Note: the PDK is modified. The flow below ran on ASAP7 with modified .lib files, in which the cells' delays, pin capacitances and power were randomly rescaled. The results are therefore not those of the original ASAP7. The other PDK files (.lef, .gds, wire RC) are unchanged.

**config.mk**
```make
export PLATFORM = asap7
export DESIGN_NAME = uart_rx_oversample
export DESIGN_NICKNAME = d
export VERILOG_FILES = /design/src/rtl/uart_rx_oversample.sv
export SDC_FILE = /design/constraint.sdc
export NUM_CORES = 1
export LEC_CHECK = 0
export BUFFER_PORTS_ARGS = -buffer_cell BUFx2_ASAP7_75t_R
export CORE_ASPECT_RATIO = 1.4
export CORE_MARGIN = 1
export CORE_UTILIZATION = 50
export CORNER = TC
export DETAILED_ROUTE_END_ITERATION = 6
export MAX_ROUTING_LAYER = M5
export PLACE_DENSITY = 0.79
export SLEW_MARGIN = 15
export SYNTH_ARGS = -nofsm -noshare
export SYNTH_HDL_FRONTEND = slang
export SYNTH_SLANG_ARGS = --single-unit
export TC_NLDM_LIB_FILES = /design/modified/asap7sc7p5t_AO_RVT_TT_nldm_211120.lib /design/modified/asap7sc7p5t_INVBUF_RVT_TT_nldm_220122.lib /design/modified/asap7sc7p5t_OA_RVT_TT_nldm_211120.lib /design/modified/asap7sc7p5t_SIMPLE_RVT_TT_nldm_211120.lib /design/modified/asap7sc7p5t_SEQ_RVT_TT_nldm_220123.lib
```
**constraint.sdc**
```tcl
# times in ps, capacitances in fF
create_clock -name clk -period 226 [get_ports clk]
set_input_delay 22.6 -clock clk [delete_from_list [all_inputs] [get_ports clk]]
set_output_delay 22.6 -clock clk [all_outputs]
set_load 2 [all_outputs]
```
**src/rtl/uart_rx_oversample.sv**
```systemverilog
// UART receiver: 2-flop synchroniser, majority-voted mid-bit sampling, optional parity, 1-2 stop bits.
// A word is presented one cycle after the last stop-bit vote; a full, unaccepted holding register drops it and flags overrun.
module uart_rx_oversample #(
    parameter int CLKS_PER_BIT = 16,
    parameter int DATA_BITS    = 8,
    parameter int PARITY       = 0,
    parameter int STOP_BITS    = 1
) (
    input  logic                 clk,
    input  logic                 rst,
    input  logic                 rx,
    output logic [DATA_BITS-1:0] rx_data,
    output logic                 rx_valid,
    input  logic                 rx_ready,
    output logic                 parity_err,
    output logic                 frame_err,
    output logic                 overrun,
    output logic                 busy
);

    localparam int CW = $clog2(CLKS_PER_BIT + 1);
    localparam int IW = (DATA_BITS > 1) ? $clog2(DATA_BITS) : 1;
    localparam logic [CW-1:0] CNT_LAST = CW'(CLKS_PER_BIT - 1);
    localparam logic [CW-1:0] CNT_HM1  = CW'(CLKS_PER_BIT / 2 - 1);
    localparam logic [CW-1:0] CNT_H    = CW'(CLKS_PER_BIT / 2);
    localparam logic [CW-1:0] CNT_HP1  = CW'(CLKS_PER_BIT / 2 + 1);
    localparam logic [IW-1:0] IDX_LAST = IW'(DATA_BITS - 1);

    typedef enum logic [2:0] {
        S_HUNT,
        S_IDLE,
        S_START,
        S_DATA,
        S_PRITY,
        S_STOP
    } state_t;

    state_t                 state_q;
    logic                   sync1_q;
    logic                   rxs_q;
    logic [CW-1:0]          cnt_q;
    logic [IW-1:0]          idx_q;
    logic                   sidx_q;
    logic                   samp_a_q;
    logic                   samp_b_q;
    logic [DATA_BITS-1:0]   shreg_q;
    logic                   pbit_q;
    logic                   ferr_q;
    logic                   done_q;
    logic                   busy_q;

    logic [DATA_BITS-1:0]   rx_data_q, rx_data_d;
    logic                   rx_valid_q, rx_valid_d;
    logic                   perr_out_q, perr_out_d;
    logic                   ferr_out_q, ferr_out_d;
    logic                   overrun_q, overrun_d;

    logic                   vote_bit;
    logic                   at_vote;
    logic                   at_last;
    logic                   stop_last;
    logic                   ferr_d;
    logic                   perr;
    logic [CW-1:0]          cnt_next;

    // Third sample is the live synchronised value, so the vote resolves at H+1.
    assign vote_bit  = (samp_a_q & samp_b_q) | (samp_a_q & rxs_q) | (samp_b_q & rxs_q);
    assign at_vote   = (cnt_q == CNT_HP1);
    assign at_last   = (cnt_q == CNT_LAST);
    assign stop_last = (sidx_q == 1'(STOP_BITS - 1));
    assign ferr_d    = ferr_q | ~vote_bit;
    assign cnt_next  = at_last ? '0 : cnt_q + 1'b1;

    always_comb begin
        perr = 1'b0;
        if (PARITY == 1) begin
            perr = ^{shreg_q, pbit_q};
        end else if (PARITY == 2) begin
            perr = ~^{shreg_q, pbit_q};
        end
    end

    always_ff @(posedge clk) begin
        if (rst) begin
            sync1_q  <= 1'b1;
            rxs_q    <= 1'b1;
            state_q  <= S_HUNT;
            cnt_q    <= '0;
            idx_q    <= '0;
            sidx_q   <= 1'b0;
            samp_a_q <= 1'b0;
            samp_b_q <= 1'b0;
            shreg_q  <= '0;
            pbit_q   <= 1'b0;
            ferr_q   <= 1'b0;
            done_q   <= 1'b0;
            busy_q   <= 1'b0;
        end else begin
            sync1_q <= rx;
            rxs_q   <= sync1_q;
            done_q  <= 1'b0;
            if (cnt_q == CNT_HM1) begin
                samp_a_q <= rxs_q;
            end
            if (cnt_q == CNT_H) begin
                samp_b_q <= rxs_q;
            end
            case (state_q)
                // Needs a full bit time of idle so a reset mid-frame cannot lock onto a data bit.
                S_HUNT: begin
                    if (!rxs_q) begin
                        cnt_q <= '0;
                    end else if (at_last) begin
                        cnt_q   <= '0;
                        state_q <= S_IDLE;
                    end else begin
                        cnt_q <= cnt_q + 1'b1;
                    end
                end
                S_IDLE: begin
                    cnt_q <= '0;
                    if (!rxs_q) begin
                        state_q <= S_START;
                        busy_q  <= 1'b1;
                        ferr_q  <= 1'b0;
                        idx_q   <= '0;
                        sidx_q  <= 1'b0;
                    end
                end
                S_START: begin
                    cnt_q <= cnt_next;
                    if (at_vote && vote_bit) begin
                        state_q <= S_IDLE;
                        busy_q  <= 1'b0;
                        cnt_q   <= '0;
                    end else if (at_last) begin
                        state_q <= S_DATA;
                    end
                end
                S_DATA: begin
                    cnt_q <= cnt_next;
                    if (at_vote) begin
                        shreg_q[idx_q] <= vote_bit;
                    end
                    if (at_last) begin
                        if (idx_q == IDX_LAST) begin
                            idx_q   <= '0;
                            state_q <= (PARITY != 0) ? S_PRITY : S_STOP;
                        end else begin
                            idx_q <= idx_q + 1'b1;
                        end
                    end
                end
                S_PRITY: begin
                    cnt_q <= cnt_next;
                    if (at_vote) begin
                        pbit_q <= vote_bit;
                    end
                    if (at_last) begin
                        state_q <= S_STOP;
                    end
                end
                S_STOP: begin
                    cnt_q <= cnt_next;
                    if (at_vote) begin
                        ferr_q <= ferr_d;
                        if (stop_last) begin
                            done_q  <= 1'b1;
                            busy_q  <= 1'b0;
                            cnt_q   <= '0;
                            state_q <= ferr_d ? S_HUNT : S_IDLE;
                        end
                    end else if (at_last) begin
                        sidx_q <= 1'b1;
                    end
                end
                default: begin
                    state_q <= S_HUNT;
                    cnt_q   <= '0;
                    busy_q  <= 1'b0;
                end
            endcase
        end
    end

    always_comb begin
        rx_data_d  = rx_data_q;
        rx_valid_d = rx_valid_q;
        perr_out_d = perr_out_q;
        ferr_out_d = ferr_out_q;
        overrun_d  = 1'b0;
        if (done_q) begin
            if (!rx_valid_q || rx_ready) begin
                rx_data_d  = shreg_q;
                perr_out_d = perr;
                ferr_out_d = ferr_q;
                rx_valid_d = 1'b1;
            end else begin
                overrun_d = 1'b1;
            end
        end else if (rx_valid_q && rx_ready) begin
            rx_valid_d = 1'b0;
        end
    end

    always_ff @(posedge clk) begin
        if (rst) begin
            rx_data_q  <= '0;
            rx_valid_q <= 1'b0;
            perr_out_q <= 1'b0;
            ferr_out_q <= 1'b0;
            overrun_q  <= 1'b0;
        end else begin
            rx_data_q  <= rx_data_d;
            rx_valid_q <= rx_valid_d;
            perr_out_q <= perr_out_d;
            ferr_out_q <= ferr_out_d;
            overrun_q  <= overrun_d;
        end
    end

    assign rx_data    = rx_data_q;
    assign rx_valid   = rx_valid_q;
    assign parity_err = perr_out_q;
    assign frame_err  = ferr_out_q;
    assign overrun    = overrun_q;
    assign busy       = busy_q;

endmodule
```
**asap7_excerpts/config.mk**
```make
# From asap7/config.mk (excerpt)
# The design's config.mk overrides what is set with ?=.
export DONT_USE_CELLS          = *x1p*_ASAP7* *xp*_ASAP7*
export DONT_USE_CELLS          += SDF* ICG*
export PLACE_DENSITY ?= 0.60
export MIN_ROUTING_LAYER       ?= M2
export MIN_CLK_ROUTING_LAYER   ?= M4
export MAX_ROUTING_LAYER       ?= M7
```
**asap7_excerpts/tech.lef**
```lef
# From asap7/lef/asap7_tech_1x_201209.lef (excerpt)
LAYER M2
  TYPE ROUTING ;
  DIRECTION HORIZONTAL ;
  WIDTH 0.018 ;
  PITCH 0.045 0.036 ;
END M2
LAYER M3
  TYPE ROUTING ;
  DIRECTION VERTICAL ;
  PITCH 0.036 ;
  WIDTH 0.018 ;
END M3
LAYER M4
  TYPE ROUTING ;
  DIRECTION HORIZONTAL ;
  PITCH 0.048 ;
  WIDTH 0.024 ;
END M4
LAYER M5
  TYPE ROUTING ;
  DIRECTION VERTICAL ;
  PITCH 0.048 ;
  WIDTH 0.024 ;
END M5
LAYER M6
  TYPE ROUTING ;
  DIRECTION HORIZONTAL ;
  PITCH 0.064 ;
  WIDTH 0.032 ;
END M6
LAYER M7
  TYPE ROUTING ;
  DIRECTION VERTICAL ;
  PITCH 0.064 ;
  WIDTH 0.032 ;
  TYPE ROUTING ;
  DIRECTION VERTICAL ;
END M7
# From asap7/lef/asap7sc7p5t_28_R_1x_220121a.lef (excerpt)
SITE asap7sc7p5t
  CLASS CORE ;
  SIZE 0.054 BY 0.270 ;
END asap7sc7p5t
```
**asap7_excerpts/setRC.tcl**
```tcl
# From asap7/setRC.tcl (excerpt)
# kohm/um and fF/um, for estimates until the routed wires are extracted.
set_layer_rc -layer M2 -resistance 4.62311E-02 -capacitance 1.84542E-01
set_layer_rc -layer M3 -resistance 3.63251E-02 -capacitance 1.53955E-01
set_layer_rc -layer M4 -resistance 2.03083E-02 -capacitance 1.89434E-01
set_layer_rc -layer M5 -resistance 1.93005E-02 -capacitance 1.71593E-01
set_layer_rc -layer M6 -resistance 1.18619E-02 -capacitance 1.76146E-01
set_layer_rc -layer M7 -resistance 1.25311E-02 -capacitance 1.47030E-01
set_wire_rc -signal -resistance 3.23151E-02 -capacitance 1.73323E-01
set_wire_rc -clock -resistance 5.13971E-02 -capacitance 1.44549E-01
```
**asap7_excerpts/modified/cells.lib**
```liberty
/* modified .lib: these are not the original PDK's values */
/* An excerpt, not the whole library; the values are the modified ones that the flow read. It holds,
   for a selection of cell families, the type with the most instances after synthesis of the first
   run. It also covers part of the worst setup path after layout of the first run. Delay tables are
   given for some arcs of that path, cut to the rows and columns near its slews and loads. Where
   several tables fit an arc's edges, the slowest sets its delay; tables that set no delay on this
   path are left out. Further tables are examples, with their first few index points only. Units and
   nominal conditions, the same in each file, are given once. Other cells, attributes and tables are
   omitted. */
/* /design/modified/asap7sc7p5t_AO_RVT_TT_nldm_211120.lib (modified) */
library (asap7sc7p5t_AO_RVT_TT_nldm_211120) {
  delay_model : table_lookup;
  capacitive_load_unit (1,ff);
  leakage_power_unit : "1pW";
  time_unit : "1ps";
  voltage_unit : "1V";
  input_threshold_pct_fall : 50;
  input_threshold_pct_rise : 50;
  nom_voltage : 0.7;
  output_threshold_pct_fall : 50;
  output_threshold_pct_rise : 50;
  slew_lower_threshold_pct_fall : 10;
  slew_lower_threshold_pct_rise : 10;
  slew_upper_threshold_pct_fall : 90;
  slew_upper_threshold_pct_rise : 90;
  lu_table_template (delay_template_7x7_x1) {
    variable_1 : input_net_transition;
    variable_2 : total_output_net_capacitance;
  }
  cell (AO21x1_ASAP7_75t_R) {
    area : 0.08748;
    leakage_power () {
      value : 201.413;
    }
    pin (Y) {
      direction : output;
      function : "(A1 * A2) + (B)";
    }
    pin (A1) {
      direction : input;
      capacitance : 0.633868;
    }
    pin (A2) {
      direction : input;
      capacitance : 0.649823;
    }
    pin (B) {
      direction : input;
      capacitance : 0.65064;
    }
  }
  cell (AO32x1_ASAP7_75t_R) {
    area : 0.11664;
    pin (Y) {
      direction : output;
      function : "(A1 * A2 * A3) + (B1 * B2)";
      timing () {
        related_pin : "B2";
        timing_sense : positive_unate;
        timing_type : combinational;
        when : "(A1 * A2 * !A3 * B1)";
        cell_fall (delay_template_7x7_x1) {
          index_1 ("5, 10, 20");
          index_2 ("2.88, 5.76, 11.52");
          values ( \
            "28.3642, 35.947, 50.2232", \
            "29.4751, 37.0589, 51.3455", \
            "31.8152, 39.4021, 53.6937" \
          );
        }
      }
    }
    pin (A1) {
      direction : input;
      capacitance : 0.572735;
    }
    pin (A2) {
      direction : input;
      capacitance : 0.475234;
    }
    pin (A3) {
      direction : input;
      capacitance : 0.530473;
    }
    pin (B1) {
      direction : input;
      capacitance : 0.505078;
    }
    pin (B2) {
      direction : input;
      capacitance : 0.457292;
    }
  }
}
/* /design/modified/asap7sc7p5t_INVBUF_RVT_TT_nldm_220122.lib (modified) */
library (asap7sc7p5t_INVBUF_RVT_TT_nldm_211120) {
  lu_table_template (delay_template_7x7_x1) {
    variable_1 : input_net_transition;
    variable_2 : total_output_net_capacitance;
  }
  power_lut_template (power_template_7x7_x1) {
    variable_1 : input_transition_time;
    variable_2 : total_output_net_capacitance;
  }
  cell (BUFx2_ASAP7_75t_R) {
    area : 0.0729;
    leakage_power () {
      value : 196.453;
    }
    pin (Y) {
      direction : output;
      function : "A";
      timing () {
        related_pin : "A";
        timing_sense : positive_unate;
        timing_type : combinational;
        cell_rise (delay_template_7x7_x1) {
          index_1 ("5, 10");
          index_2 ("1.44, 2.88");
          values ( \
            "16.7963, 20.0848", \
            "18.5594, 21.7788" \
          );
        }
      }
      internal_power () {
        related_pin : "A";
        rise_power (power_template_7x7_x1) {
          index_1 ("5, 10, 20");
          index_2 ("1.44, 2.88, 5.76");
          values ( \
            "0.182483, 0.191209, 0.199089", \
            "0.178655, 0.186657, 0.195581", \
            "0.170689, 0.175797, 0.181527" \
          );
        }
      }
    }
    pin (A) {
      direction : input;
      capacitance : 0.587707;
    }
  }
  cell (INVx1_ASAP7_75t_R) {
    area : 0.04374;
    leakage_power () {
      value : 76.7382;
    }
    pin (Y) {
      direction : output;
      function : "!A";
      timing () {
        related_pin : "A";
        timing_sense : negative_unate;
        timing_type : combinational;
        cell_rise (delay_template_7x7_x1) {
          index_1 ("5, 10, 20");
          index_2 ("0.72, 1.44");
          values ( \
            "7.80508, 11.1206", \
            "9.83028, 13.126", \
            "13.1003, 17.2535" \
          );
        }
      }
    }
    pin (A) {
      direction : input;
      capacitance : 0.68812;
    }
  }
}
/* /design/modified/asap7sc7p5t_OA_RVT_TT_nldm_211120.lib (modified) */
library (asap7sc7p5t_OA_RVT_TT_nldm_211120) {
  lu_table_template (delay_template_7x7_x1) {
    variable_1 : input_net_transition;
    variable_2 : total_output_net_capacitance;
  }
  power_lut_template (power_template_7x7_x1) {
    variable_1 : input_transition_time;
    variable_2 : total_output_net_capacitance;
  }
  cell (OA211x2_ASAP7_75t_R) {
    area : 0.11664;
    leakage_power () {
      value : 229.747;
    }
    pin (Y) {
      direction : output;
      function : "(A1 * B * C) + (A2 * B * C)";
      internal_power () {
        related_pin : "C";
        when : "(!A1 * A2 * B)";
        rise_power (power_template_7x7_x1) {
          index_1 ("5, 10, 20");
          index_2 ("1.44, 2.88");
          values ( \
            "0.187925, 0.194097", \
            "0.185956, 0.192268", \
            "0.184554, 0.190382" \
          );
        }
      }
    }
    pin (A1) {
      direction : input;
      capacitance : 0.439283;
    }
    pin (A2) {
      direction : input;
      capacitance : 0.465217;
    }
    pin (B) {
      direction : input;
      capacitance : 0.354431;
    }
    pin (C) {
      direction : input;
      capacitance : 0.364009;
    }
  }
  cell (OAI21x1_ASAP7_75t_R) {
    area : 0.11664;
    pin (Y) {
      direction : output;
      function : "(!A1 * !A2) + (!B)";
      timing () {
        related_pin : "B";
        timing_sense : negative_unate;
        timing_type : combinational;
        when : "(!A1 * A2)";
        cell_rise (delay_template_7x7_x1) {
          index_1 ("5, 10, 20, 40");
          index_2 ("0.72, 1.44");
          values ( \
            "4.70695, 5.90531", \
            "6.08202, 7.3803", \
            "8.04832, 9.8212", \
            "10.7062, 13.2319" \
          );
        }
      }
    }
    pin (A1) {
      direction : input;
      capacitance : 1.00116;
    }
    pin (A2) {
      direction : input;
      capacitance : 0.857247;
    }
    pin (B) {
      direction : input;
      capacitance : 1.12562;
    }
  }
}
/* /design/modified/asap7sc7p5t_SIMPLE_RVT_TT_nldm_211120.lib (modified) */
library (asap7sc7p5t_SIMPLE_RVT_TT_nldm_211120) {
  lu_table_template (delay_template_7x7_x1) {
    variable_1 : input_net_transition;
    variable_2 : total_output_net_capacitance;
  }
  cell (AND3x1_ASAP7_75t_R) {
    area : 0.08748;
    leakage_power () {
      value : 113.859;
    }
    pin (Y) {
      direction : output;
      function : "(A * B * C)";
      timing () {
        related_pin : "A";
        timing_sense : positive_unate;
        timing_type : combinational;
        cell_rise (delay_template_7x7_x1) {
          index_1 ("5, 10");
          index_2 ("0.72, 1.44");
          values ( \
            "21.6842, 25.4287", \
            "22.967, 26.7584" \
          );
        }
      }
    }
    pin (A) {
      direction : input;
      capacitance : 0.690013;
    }
    pin (B) {
      direction : input;
      capacitance : 0.647028;
    }
    pin (C) {
      direction : input;
      capacitance : 0.646179;
    }
  }
  cell (MAJx2_ASAP7_75t_R) {
    area : 0.13122;
    leakage_power () {
      value : 163.212;
    }
    pin (Y) {
      direction : output;
      function : "(A * B) + (A * C) + (B * C)";
      timing () {
        related_pin : "A";
        timing_sense : positive_unate;
        timing_type : combinational;
        cell_rise (delay_template_7x7_x1) {
          index_1 ("5, 10");
          index_2 ("1.44, 2.88");
          values ( \
            "27.6943, 32.6085", \
            "29.5794, 34.4839" \
          );
        }
      }
    }
    pin (A) {
      direction : input;
      capacitance : 0.561761;
    }
    pin (B) {
      direction : input;
      capacitance : 1.06005;
    }
    pin (C) {
      direction : input;
      capacitance : 0.901469;
    }
  }
  cell (NAND2x1_ASAP7_75t_R) {
    area : 0.08748;
    leakage_power () {
      value : 71.1637;
    }
    pin (Y) {
      direction : output;
      function : "(!A) + (!B)";
      timing () {
        related_pin : "A";
        timing_sense : negative_unate;
        timing_type : combinational;
        cell_rise (delay_template_7x7_x1) {
          index_1 ("5, 10");
          index_2 ("0.72, 1.44, 2.88");
          values ( \
            "7.99037, 10.2728, 14.7246", \
            "9.31123, 11.6686, 16.1055" \
          );
        }
      }
    }
    pin (A) {
      direction : input;
      capacitance : 0.980281;
    }
    pin (B) {
      direction : input;
      capacitance : 0.980428;
    }
  }
  cell (NOR2x1_ASAP7_75t_R) {
    area : 0.08748;
    leakage_power () {
      value : 100.937;
    }
    pin (Y) {
      direction : output;
      function : "(!A * !B)";
      timing () {
        related_pin : "A";
        timing_sense : negative_unate;
        timing_type : combinational;
        cell_rise (delay_template_7x7_x1) {
          index_1 ("5, 10");
          index_2 ("0.72, 1.44");
          values ( \
            "7.78677, 10.1407", \
            "9.04829, 11.4208" \
          );
        }
      }
    }
    pin (A) {
      direction : input;
      capacitance : 0.841142;
    }
    pin (B) {
      direction : input;
      capacitance : 0.854431;
    }
  }
  cell (OR3x1_ASAP7_75t_R) {
    area : 0.08748;
    leakage_power () {
      value : 132.374;
    }
    pin (Y) {
      direction : output;
      function : "(A) + (B) + (C)";
      timing () {
        related_pin : "B";
        timing_sense : positive_unate;
        timing_type : combinational;
        cell_fall (delay_template_7x7_x1) {
          index_1 ("20, 40, 80");
          index_2 ("1.44, 2.88, 5.76");
          values ( \
            "33.8621, 39.6778, 49.7665", \
            "38.2957, 44.1591, 54.2805", \
            "45.0871, 51.1566, 61.5776" \
          );
        }
      }
    }
    pin (A) {
      direction : input;
      capacitance : 0.656575;
    }
    pin (B) {
      direction : input;
      capacitance : 0.613899;
    }
    pin (C) {
      direction : input;
      capacitance : 0.614216;
    }
  }
  cell (OR5x1_ASAP7_75t_R) {
    area : 0.11664;
    pin (Y) {
      direction : output;
      function : "(A) + (B) + (C) + (D) + (E)";
      timing () {
        related_pin : "C";
        timing_sense : positive_unate;
        timing_type : combinational;
        cell_fall (delay_template_7x7_x1) {
          index_1 ("10, 20, 40");
          index_2 ("0.72, 1.44");
          values ( \
            "43.2491, 47.6813", \
            "45.2386, 49.6848", \
            "49.022, 53.4918" \
          );
        }
      }
      timing () {
        related_pin : "D";
        timing_sense : positive_unate;
        timing_type : combinational;
        cell_fall (delay_template_7x7_x1) {
          index_1 ("10, 20, 40");
          index_2 ("0.72, 1.44");
          values ( \
            "44.9094, 49.3622", \
            "46.8899, 51.3251", \
            "50.3682, 54.8164" \
          );
        }
      }
    }
    pin (A) {
      direction : input;
      capacitance : 0.573494;
    }
    pin (B) {
      direction : input;
      capacitance : 0.52133;
    }
    pin (C) {
      direction : input;
      capacitance : 0.519487;
    }
    pin (D) {
      direction : input;
      capacitance : 0.520186;
    }
    pin (E) {
      direction : input;
      capacitance : 0.561598;
    }
  }
  cell (TIELOx1_ASAP7_75t_R) {
    area : 0.04374;
    leakage_power () {
      value : 1.45692;
    }
    pin (L) {
      direction : output;
      function : "0";
    }
  }
  cell (XNOR2x2_ASAP7_75t_R) {
    area : 0.16038;
    leakage_power () {
      value : 212.883;
    }
    pin (Y) {
      direction : output;
      function : "(A * B) + (!A * !B)";
      timing () {
        related_pin : "A";
        timing_sense : positive_unate;
        timing_type : combinational;
        when : "B";
        cell_rise (delay_template_7x7_x1) {
          index_1 ("5, 10");
          index_2 ("1.44, 2.88, 5.76");
          values ( \
            "15.4174, 18.0193, 22.4877", \
            "16.2303, 18.8319, 23.3011" \
          );
        }
      }
    }
    pin (A) {
      direction : input;
      capacitance : 0.81703;
    }
    pin (B) {
      direction : input;
      capacitance : 0.789892;
    }
  }
}
/* /design/modified/asap7sc7p5t_SEQ_RVT_TT_nldm_220123.lib (modified) */
library (asap7sc7p5t_SEQ_RVT_TT_nldm_220123) {
  lu_table_template (delay_template_7x7) {
    variable_1 : input_net_transition;
    variable_2 : total_output_net_capacitance;
  }
  power_lut_template (passive_power_template_7x1) {
    variable_1 : input_transition_time;
  }
  cell (DFFHQNx1_ASAP7_75t_R) {
    area : 0.2916;
    leakage_power () {
      value : 310.145;
    }
    pin (QN) {
      direction : output;
      function : "IQN";
      timing () {
        related_pin : "CLK";
        timing_sense : non_unate;
        timing_type : rising_edge;
        cell_fall (delay_template_7x7) {
          index_1 ("20, 40");
          index_2 ("1.44, 2.88");
          values ( \
            "36.722, 42.2098", \
            "40.4375, 45.9242" \
          );
        }
      }
    }
    pin (CLK) {
      direction : input;
      capacitance : 0.479483;
      internal_power () {
        when : "(!D * !QN)";
        fall_power (passive_power_template_7x1) {
          index_1 ("5, 10");
          values ( \
            "0.436116, 0.433508" \
          );
        }
      }
    }
    pin (D) {
      direction : input;
      capacitance : 0.56441;
    }
    ff (IQN,IQNN) {
      clocked_on : "CLK";
      next_state : "!D";
    }
  }
}
```
(results with the modified .lib)
=== Use of the excerpt's cells after synthesis of the first run ===
{| class="wikitable"
|+ Instances and area
! cell type !! count !! total area (um2)
|-
| DFFHQNx1 || 38 || 11.081
|-
| INVx1 || 30 || 1.312
|-
| BUFx2 || 22 || 1.604
|-
| OA211x2 || 18 || 2.100
|-
| NAND2x1 || 18 || 1.575
|-
| OR3x1 || 15 || 1.312
|-
| OAI21x1 || 11 || 1.283
|-
| AND3x1 || 9 || 0.787
|-
| OR5x1 || 7 || 0.816
|-
| NOR2x1 || 7 || 0.612
|-
| AO21x1 || 6 || 0.525
|-
| XNOR2x2 || 3 || 0.481
|-
| MAJx2 || 2 || 0.262
|-
| AO32x1 || 2 || 0.233
|-
| TIELOx1 || 1 || 0.044
|-
| other types (15) || 44 || 4.957
|-
| all cells || 233 || 28.985
|}

=== Worst setup path after layout of the first run, arc by arc ===
Loads are pin plus wire capacitance. Wire resistance can move a delay away from a plain table lookup.

* Kind: flip-flop to flip-flop
* Clock arrival at the launching flip-flop: 53.1 ps

{| class="wikitable"
|+ Arc by arc
! cell type !! arc !! transitions !! wire delay to the input (ps) !! input slew (ps) !! load (fF) !! arc delay (ps) !! output arrival (ps)
|-
| DFFHQNx1 || CLK->QN || rise->fall || 0.0 || 36.1 || 2.51 || 43.7 || 96.7
|-
| OR3x1 || B->Y || fall->fall || 0.1 || 21.8 || 2.76 || 39.6 || 136.4
|-
| OR5x1 || D->Y || fall->fall || 0.1 || 25.5 || 0.65 || 47.4 || 183.9
|-
| AO32x1 || B2->Y || fall->fall || 0.1 || 15.1 || 2.90 || 30.6 || 214.6
|-
| OR5x1 || C->Y || fall->fall || 0.2 || 19.9 || 1.22 || 48.3 || 263.1
|-
| OAI21x1 || B->Y || fall->rise || 0.1 || 19.5 || 0.64 || 7.7 || 270.9
|}

* Arrival time: 271.0 ps
* Data required time: 269.5 ps
* Path slack: -1.4 ps

(results with the modified .lib)
==> results of run 1 <==
==> layout by cell type (no fill, tap or decap), types with 3 or more instances in the layout <==
| master | instances |
|---|---|
| AO21x1 | 6 |
| AOI21x1 | 3 |
| OA211x2 | 18 |
| XNOR2x2 | 3 |
| OR5x1 | 7 |
| AND2x2 | 7 |
| DFFHQNx1 | 38 |
| OR2x2 | 7 |
| OA21x2 | 7 |
| INVx1 | 28 |
| BUFx3 | 23 |
| OR4x1 | 6 |
| OR3x1 | 15 |
| NOR2x1 | 7 |
| AND3x1 | 9 |
| NAND2x1 | 18 |
| OAI21x1 | 11 |
| BUFx2 | 23 |
==> layout make-up <==
type / instances / area share [%]
clock buffer: 6 / 1.63
clock inverter: 2 / 0.440
inverter: 30 / 4.05
multi-input combinational: 139 / 44.0
sequential: 38 / 33.5
tap: 66 / 5.81
tie: 1 / 0.132
timing repair buffer: 42 / 10.5
==> state kept, by name, indices dropped and copies added (netlist names) <==
name,count
done_q,1
state_q,3
idx_q,3
busy,1
overrun,1
cnt_q,5
shreg_q,8
sync1_q,1
rxs_q,1
samp_b_q,1
samp_a_q,1
sidx_q,1
rx_valid,1
rx_data,8
frame_err,1
ferr_q,1
==> critical path: stages (launching register included) <==
cell	delay [ps]
DFFHQNx1	44
OR3x1	40
OR5x1	47
AO32x1	31
OR5x1	48
OAI21x1	8
==> repair_timing <==
item | CTS | global route
endpoints found under the setup margin | 1 | 2
gates resized for setup | 0 | 1
pin swaps | 1 | 2
endpoints found under the hold margin | 5 | 0
setup buffers | 2 | 1
hold buffers | 3 | 0
==> final timing paths <==
kind                end  slack (ps)
max          state_q[2]          -1
max reg2reg  state_q[2]          -1
min             sync1_q           9
min reg2reg       rxs_q          29
==> metal layers <==
| metal | vias up | share of wire (%) |
|---|---|---|
| M5 | 0 | 2.8 |
| M7 | - | 0 |
| M4 | 21 | 5.9 |
| M3 | 75 | 56 |
| M1 | 837 | - |
| M2 | 1041 | 35 |
| M6 | 0 | 0 |
==> report_power, final <==
group,internal (mW),total [mW],switching [mW]
registers,0.151,0.153,0.00148
clock network,0.0434,0.112,0.0687
logic,0.0107,0.0220,0.0113
total,0.206,0.287,0.0815
==> cells by family after synthesis <==
group | after synthesis | share of synthesized area (%)
AOI/OAI and AO/OA | 51 | 20.6
xor gates and xnor gates | 3 | 1.66
adders and majority gates | 2 | 0.905
buffers and inverters | 55 | 11.4
DFF | 38 | 38.2
other | 1 | 0.151
and+or+nand+nor | 83 | 27.1
==> per-stage QoR <==
step / area (um2) / setup TNS, ps
after floorplan: 29.0 / -20.9
after CTS: 33.0 / 0
after global routing: 33.1 / -3.97
final: 33.1 / -1.45
after global placement: 31.9 / 0
after detailed placement: 31.9 / -1.89
==> reports/qor.yml, run 1 <==
ir_drop_mv: 2.90
fin_crit_sh_pct: 101
rr_startpoint: "cnt_q[2]"
synth_fp_nets: 237
min_period_ps: 227
p_per_area_nw_per_um2: 8670
power_mw: 0.287
die_y_um: 11.0
clock_latency_ps: 53
finalSetupViolations: 1
fin_util_pct: 58.3
synth.most_common_cell: "DFFHQNx1"
grt.m4_usage_pct: 1.93
leakage_nw: 45.0
post_drt_wl_per_cell_um: 1.42
timing.hold.ws_ps: 8.52
status: "finished, violations left"
synth_area_leaders: "DFFHQNx1 38%, OA211x2 7.2%, BUFx2 5.5%, NAND2x1 5.4%, INVx1 4.5%"
fillers: 323
drv_slew: 0
cp-end-kind: "flip-flop"
min_delay_path_depth: 3
place_worst_setup_slack_ps: -1.89
routed_wl_um: 461
setup_slack_ps: -1.45
drcViolationCount: 0
busiest_layer: "M3"
final_cells: 324
seq_area_um2: 11.1
grt_usage_pct: 8.63
synth.largest_area_cell: "DFFHQNx1"
cts_buffers: 5
worst_pin_slew_ps: 100
gr-total-overflow: 0
syn-cell-area_um2: 29.0
num_antenna_cells: 0
synth_seq_area_share_pct: 38.2
hold_viol: 0
vias_per_cell: 6.09
grt_setup_unrepaired: "yes"
final_layout_size_suffix_gt1_share_pct: 38.8
avgSynthCellArea_um2: 0.124
synth_cell_types: 30
synthFlopType: "DFFHQNx1"
grt_pass1_wl_um: 788
m3_usage_pct: 15.9
final.setup_skew_ps: 4.78
place_inst: 310
synth_cells: 233
grtUsagem2_pct: 11.7
maxCapViolCount: 0
yosysTopAreaCellShare_pct: 38.2
slew_headroom_pct: 68.7
core_region_area_um2: 56.8
ys_top_cells_by_count: "38 x DFFHQNx1, 30 x INVx1, 22 x BUFx2"
grt_pass1_vias: 1954
firstDrtPassIters: 4
rows: 33
synthArstFlopShare_pct: 0
critPathLaunchType: "flip-flop"
crit_required_ps: 270
fin_nets: 261
grt_start_max_net_pins: 24
vias: 1974
htreeDepth: 2
root_buffer: "BUFx2"
wl_m3_um: 260
hold_path.class: "in2reg"
reg2reg_depth: 5
fmax_mhz: 4400
cp_max_fo: 4
drtAntennaViolNets: 0
ios: 17
drt-m2-wl_um: 160
portBuffers: 15
cts_max_path_buffers: 2
crit_type: "reg2reg"
violations: "negative setup slack"
clkSinkCount: 38
worstHoldStart: "rx"
cts_tree: "done"
critPathArrivalTime_ps: 271
ys_warn_count: 1
area_growth_pct: 14.2
clkSlewWorstSetupHoldPaths_ps: 36
die-area_um2: 92.8
dieWidth_um: 8.43
dp_hpwl_um: 369
initial_core_util_pct: 51.1
first_iter_violations: 40
ys_ff_latch: 38
place_congestion: 0.541
cp-startpoint: "cnt_q[2]"
wl_m4_um: 27
multi_input_area_um2: 14.6
Note: power is estimated with default switching activity, not from simulation.
==> inputs of run 2 (changes only) <==
--- a/config.mk
+++ b/config.mk
@@ -5,6 +5,7 @@
 export SDC_FILE = /design/constraint.sdc
 export NUM_CORES = 1
 export LEC_CHECK = 0
+export ABC_AREA = 1
 export BUFFER_PORTS_ARGS = -buffer_cell BUFx2_ASAP7_75t_R
 export CORE_ASPECT_RATIO = 1.4
 export CORE_MARGIN = 1
(results with the modified .lib)
==> run 2 against run 1 <==
The flow now finishes without violations. Via count shrank 4.5%. Clock skew rose by 0.99 ps. Worst hold slack worse by 0.25 ps. Global-route usage shrank 0.61 points. Sequential share of layout area shrank 1.6 points. Combinational power grew to 3.9 times the previous value. Largest power group unchanged.
==> reports/qor.yml, run 2 <==
status: "completed"
power_mw: 0.416  # +45%
grt_start_max_net_pins: 19  # -21%
cts_tree: "done"
ys_warn_count: 1  # unchanged
ios: 17  # unchanged
finalSetupViolations: 0  # -1
synth_xor_area_share_pct: 1.01  # -0.65 points
clock_latency_ps: 54  # about the same
core_region_area_um2: 61.5  # +8.3%
synth_compound_area_share_pct: 20.8  # +0.25 points
grt_pass1_wl_um: 811  # +2.9%
num_antenna_cells: 0  # unchanged
synthArstFlopShare_pct: 0  # unchanged
fmax_mhz: 4930  # +12%
clkSinkCount: 38  # unchanged
maxCapViolCount: 0  # unchanged
portBuffers: 15  # unchanged
place_congestion: 0.504  # -6.8%
fillers: 336  # +4.0%
first_iter_violations: 21  # -48%
synth-simple-area-share_pct: 31.9  # +4.7 points
die-area_um2: 99.7  # +7.4%
crit_required_ps: 271  # about the same
synth_adder_area_share_pct: 0  # -0.91 points
reg2reg_depth: 7  # +2
synth_cell_types: 30  # unchanged
drtAntennaViolNets: 0  # unchanged
synth_fp_nets: 260  # +9.7%
cts_buffers: 5  # unchanged
area_growth_pct: 9.56
synth_seq_area_share_pct: 34.9  # -3.3 points
synthFlopType: "DFFHQNx1"
vias_per_cell: 5.66  # -7.1%
root_buffer: "BUFx2"
htreeDepth: 2  # unchanged
synth_comb_area_leader: "simple AND/OR/NAND/NOR gates"
avgSynthCellArea_um2: 0.124  # -0.42%
dieWidth_um: 8.73  # +3.5%
gr-total-overflow: 0  # unchanged
min_delay_path_depth: 3  # unchanged
hold_viol: 0  # unchanged
synth_cells: 256  # +9.9%
ys_ff_latch: 38  # unchanged
min_period_ps: 203  # -24.5 ps
drcViolationCount: 0  # unchanged
die_y_um: 11.4  # +3.8%
rows: 34  # +3.0%
final.setup_skew_ps: 5.77  # +0.990 ps
final_layout_size_suffix_gt1_share_pct: 26.0  # -13 points
ir_drop_mv: 3.44  # +19%
grt_pass1_vias: 1941  # -0.67%
drv_slew: 0  # unchanged
dp_hpwl_um: 376  # +2.0%
cp.buffers_inverters: 1  # +1
clkSlewWorstSetupHoldPaths_ps: 37  # about the same
mostFrequentLayoutCells: "38 x DFFHQNx1, 36 x INVx1, 35 x NAND2x1"
cp-end-kind: "flip-flop"
vias: 1885  # -4.5%
firstDrtPassIters: 3  # -1
synth.most_common_cell: "DFFHQNx1"
leakage_nw: 41.0  # -8.8%
cp_common_cell: "NOR2x2"
fin_nets: 268  # +2.7%
cp.depth: 7  # +2
worst_pin_slew_ps: 121  # +20.5 ps
hold_path.class: "in2reg"
crit_type: "reg2reg"
synth.largest_area_cell: "DFFHQNx1"
crit_chain: "INVx4, NOR2x2, NAND2x2, NOR2x2, AOI211x1, OAI21x1, NOR2x2"
post_drt_wl_per_cell_um: 1.40  # -1.4%
cp_max_fo: 6  # +2
ys_top_cells_by_count: "38 x DFFHQNx1, 36 x INVx1, 35 x NAND2x1"
cts_resized: 0  # unchanged
syn-cell-area_um2: 31.7  # +9.4%
cts_max_path_buffers: 2  # unchanged
initial_core_util_pct: 51.6  # +0.54 points
synth_area_leaders: "DFFHQNx1 35%, NAND2x1 9.7%, AOI21x1 7.0%, NOR2x1 5.2%, INVx1 5.0%"
final_common_cell: "DFFHQNx1"
tns_ps: 0  # +1.45 ps
critPathArrivalTime_ps: 248  # -23 ps
slew_headroom_pct: 62.3  # -6.4 points
slowest_stage: "DFFHQNx1"
cp_top_family: "simple AND/OR/NAND/NOR gates"
p_per_area_nw_per_um2: 12000  # +38%
routed_wl_um: 467  # +1.3%
yosysTopAreaCellShare_pct: 34.9  # -3.3 points
timing.hold.ws_ps: 8.28  # -0.247 ps
critPathLaunchType: "flip-flop"
critical_path.max_stage_delay_ps: 56  # +8 ps
fin_crit_sh_pct: 89.8  # -11 points
grt_setup_unrepaired: "no"
grt_usage_pct: 8.02  # -0.61 points
==> run 2: changes by cell type after synthesis, sizes merged, moves of 3 or more <==
cell / before / now
OR2: 7 / 1
BUF: 25 / 18
AND2: 7 / 0
OA211: 18 / 12
NAND3: 1 / 9
OR3: 15 / 6
AOI21: 3 / 19
INV: 30 / 44
NAND2: 18 / 38
NOR2: 7 / 26
AND3: 9 / 6
OR5: 7 / 0
==> run 2: what timing repair did <==
| action | CTS | global route |
|---|---|---|
| setup buffers | 0 | 0 |
| hold endpoints to repair | 4 | 0 |
| hold buffers | 3 | 0 |
==> run 2: tightest hold or removal path: stages <==
cell and delay (ps):
BUFx2 15, BUFx2 16, OR2x2 21
==> run 2: worst paths after layout <==
check | to | slack, ps | start
max | idx_q[0] | 23 | state_q[2]
min | sync1_q | 8 | rx
max reg2reg | idx_q[0] | 23 | state_q[2]
min reg2reg | rxs_q | 30 | sync1_q
==> run 2: area by class of cell <==
cell class              instances  area (um2)  share of cell area (%)
tie cells                       1      0.0437                   0.126
inverters                      44        2.14                    6.17
multi-input cells             155        17.0                    49.0
flip-flops and latches         38        11.1                    31.9
repair buffers                 19        1.40                    4.03
well taps                      68        1.98                    5.71
clock buffers                   8        1.06                    3.06
==> run 2: per-stage QoR <==
| stage | utilization, % | instance area, um2 | cells | setup WS (ps) |
|---|---|---|---|---|
| after global placement | 54.4 | 33.5 | 322 | 29.7 |
| after CTS | 56.5 | 34.7 | 333 | 23.5 |
| after global routing | 56.5 | 34.7 | 333 | 15.7 |
| final | 56.5 | 34.7 | 333 | 23.1 |
| after detailed placement | 54.4 | 33.5 | 322 | 28.8 |
| after floorplan | - | 31.7 | 256 | 42.1 |
==> run 2: cells by family (layout without fill, tap and decap cells) <==
logic type	Yosys count	after routing
compound gates	58	58
xor+xnor	2	2
buf+inv	62	71
other cells	1	1
flops	38	38
simple gates	95	95
==> run 2: power by group <==
part | total [mW] | internal (mW) | switching (mW)
clock | 0.159 | 0.0897 | 0.0694
sequential | 0.171 | 0.159 | 0.0119
combinational | 0.0854 | 0.0310 | 0.0544
==> run 2: per-layer routing <==
metal / up-vias / wire (um) / global-route usage (%)
M3: 50 / 274 / 15.1
M4: 11 / 27 / 1.81
M5: 0 / 10 / 1.70
M7: - / 0 / -
M1: 827 / - / -
M6: 0 / 0 / -
M2: 997 / 154 / 10.8
==> inputs of run 3 (changes only) <==
--- a/config.mk
+++ b/config.mk
@@ -11,6 +11,7 @@
 export CORE_MARGIN = 1
 export CORE_UTILIZATION = 50
 export CORNER = TC
+export CTS_BUF_LIST = BUFx16f_ASAP7_75t_R
 export DETAILED_ROUTE_END_ITERATION = 6
 export MAX_ROUTING_LAYER = M5
 export PLACE_DENSITY = 0.79
(results with the modified .lib)
==> run 3 against run 2 <==
Clock skew is 3.3 ps lower. Largest cell class unchanged. Sequential share of layout area decreased by 0.67 points. Clock power grew 76%. Register-to-register slack better by 5 ps. Highest routed layer unchanged. Fmax increased by 2.3%. Die area did not move. Critical path depth unchanged. Total power grew 30%. Setup slack better by 4.5 ps. Non-clock buffer count down 3.
==> reports/qor.yml, run 3 (same netlist as run 2, synthesis figures left out) <==
critPathLaunchType: "flip-flop"
final_common_cell: "DFFHQNx1"
firstDrtPassIters: 3  # unchanged
grtUsagem2_pct: 10.4  # -0.33 points
cts_buffers: 5  # unchanged
cts_max_path_buffers: 2  # unchanged
hold_path.class: "in2reg"
finalSetupViolations: 0  # unchanged
htreeDepth: 2  # unchanged
tns_ps: 0  # unchanged
fillers: 324  # -3.6%
cts_hold_buf: 0  # -3
grt_setup_unrepaired: "no"
hold_viol: 0  # unchanged
grt_usage_pct: 8.02  # unchanged
clkSlewWorstSetupHoldPaths_ps: 11  # -26 ps
num_antenna_cells: 0  # unchanged
fin_crit_sh_pct: 87.8  # -2.0 points
cp-end-kind: "flip-flop"
clkSinkCount: 38  # unchanged
worst_pin_slew_ps: 120  # -0.822 ps
ios: 17  # unchanged
worstHoldStart: "rx"
final_layout_size_suffix_gt1_share_pct: 24.8  # -1.2 points
grt_pass1_wl_um: 809  # -0.25%
initial_core_util_pct: 51.6  # unchanged
crit_required_ps: 262  # -9 ps
mostFrequentLayoutCells: "38 x DFFHQNx1, 37 x INVx1, 35 x NAND2x1"
critical_path.max_stage_delay_ps: 51  # -5 ps
area_growth_pct: 11.9
drv_slew: 0  # unchanged
final.setup_skew_ps: 2.48  # -3.29 ps
dp_hpwl_um: 376  # unchanged
critPathArrivalTime_ps: 234  # -14 ps
place_worst_setup_slack_ps: 28.8  # unchanged
drt-m2-wl_um: 155  # +0.65%
busiest_layer: "M3"
post-cts-setup-buffers: 0  # unchanged
routed_wl_um: 467  # unchanged
setup_slack_ps: 27.6  # +4.54 ps
cp_common_cell: "NOR2x2"
slowest_stage: "DFFHQNx1"
vias_per_cell: 5.70  # +0.69%
die-area_um2: 99.7  # unchanged
cp_top_family: "compound AO/OA/AOI/OAI gates"
gr-total-overflow: 0  # unchanged
ir_drop_mv: 4.62  # +34%
cp.buffers_inverters: 1  # unchanged
core_region_area_um2: 61.5  # unchanged
portBuffers: 15  # unchanged
clock_latency_ps: 40  # -14 ps
fin_util_pct: 57.7  # +1.2 points
m3_usage_pct: 15.3  # +0.21 points
crit_chain: "INVx4, NOR2x2, NAND2x2, NOR2x2, AOI211x1, OA21x2, NOR2x2"
min_period_ps: 198  # -4.54 ps
vias: 1881  # -0.21%
post_drt_wl_per_cell_um: 1.42  # +0.91%
grt_start_max_net_pins: 19  # unchanged
first_iter_violations: 6  # -71%
status: "completed"
crit_type: "reg2reg"
drtAntennaViolNets: 0  # unchanged
grt.m4_usage_pct: 1.89  # +0.082 points
drcViolationCount: 0  # unchanged
root_buffer: "BUFx16f"
grt_pass1_vias: 1946  # +0.26%
multi_input_area_um2: 17.0  # unchanged
dieWidth_um: 8.73  # unchanged
cts_resized: 0  # unchanged
rows: 34  # unchanged
cp-startpoint: "state_q[2]"
seq_area_um2: 11.1  # unchanged
leakage_nw: 43.3  # +5.4%
wl_m4_um: 26  # -3.7%
fmax_mhz: 5040  # +2.3%
p_per_area_nw_per_um2: 15200  # +27%
fin_nets: 265  # -1.1%
rr_startpoint: "state_q[2]"
place_congestion: 0.504  # unchanged
die_y_um: 11.4  # unchanged
wl_m3_um: 275  # +0.36%
cts_tree: "done"
slew_headroom_pct: 62.6  # +0.26 points
maxCapViolCount: 0  # unchanged
cp_max_fo: 6  # unchanged
==> run 3: path summary, 6_finish.rpt <==
kind / to / slack (ps) / cells past startpoint
max reg2reg: idx_q[0] / 28 / 7
min reg2reg: rxs_q / 31 / 1
max: idx_q[0] / 28 / 7
min: sync1_q / 10 / 2
==> run 3: worst register-to-register path: cells and delay by family, from the launching register on <==
| kind | cells | stage delay, ps |
|---|---|---|
| flops | 1 | 51 |
| compound gates | 2 | 59 |
| buf+inv | 1 | 25 |
| simple gates | 4 | 59 |
==> run 3: report_power, final <==
part	switching [mW]	internal (mW)	total, mW
sequential	0.0119	0.163	0.175
combinational	0.0544	0.0303	0.0847
clock	0.0864	0.194	0.280
total	0.153	0.387	0.540
==> run 3: area by class of cell <==
class / instances / share of cell area [%]
Tie cell: 1 / 0.123
Inverter: 44 / 6.04
Clock inverter: 2 / 0.288
Sequential cell: 38 / 31.2
Multi-Input combinational cell: 155 / 48.0
Timing Repair Buffer: 16 / 3.33
Clock buffer: 6 / 5.42
Tap cell: 68 / 5.59
==> run 3: per-layer routing <==
metal / part of all wire (%) / vias to the layer above
M7: 0 / -
M6: 0 / 0
M5: 1.9 / 0
M4: 5.6 / 11
M3: 59 / 50
M2: 33 / 999
M1: - / 821
==> run 3: through the flow <==
step           hold WS, ps  area [um2]  instances  power, mW
6_report              10.3        35.5        330      0.540
5_1_grt               9.87        35.5        330      0.554
4_1_cts               10.2        35.5        330      0.543
3_5_place_dp          31.2        33.5        322      0.263
3_3_place_gp          30.9        33.5        322      0.263
2_1_floorplan         30.0        31.7        256      0.255
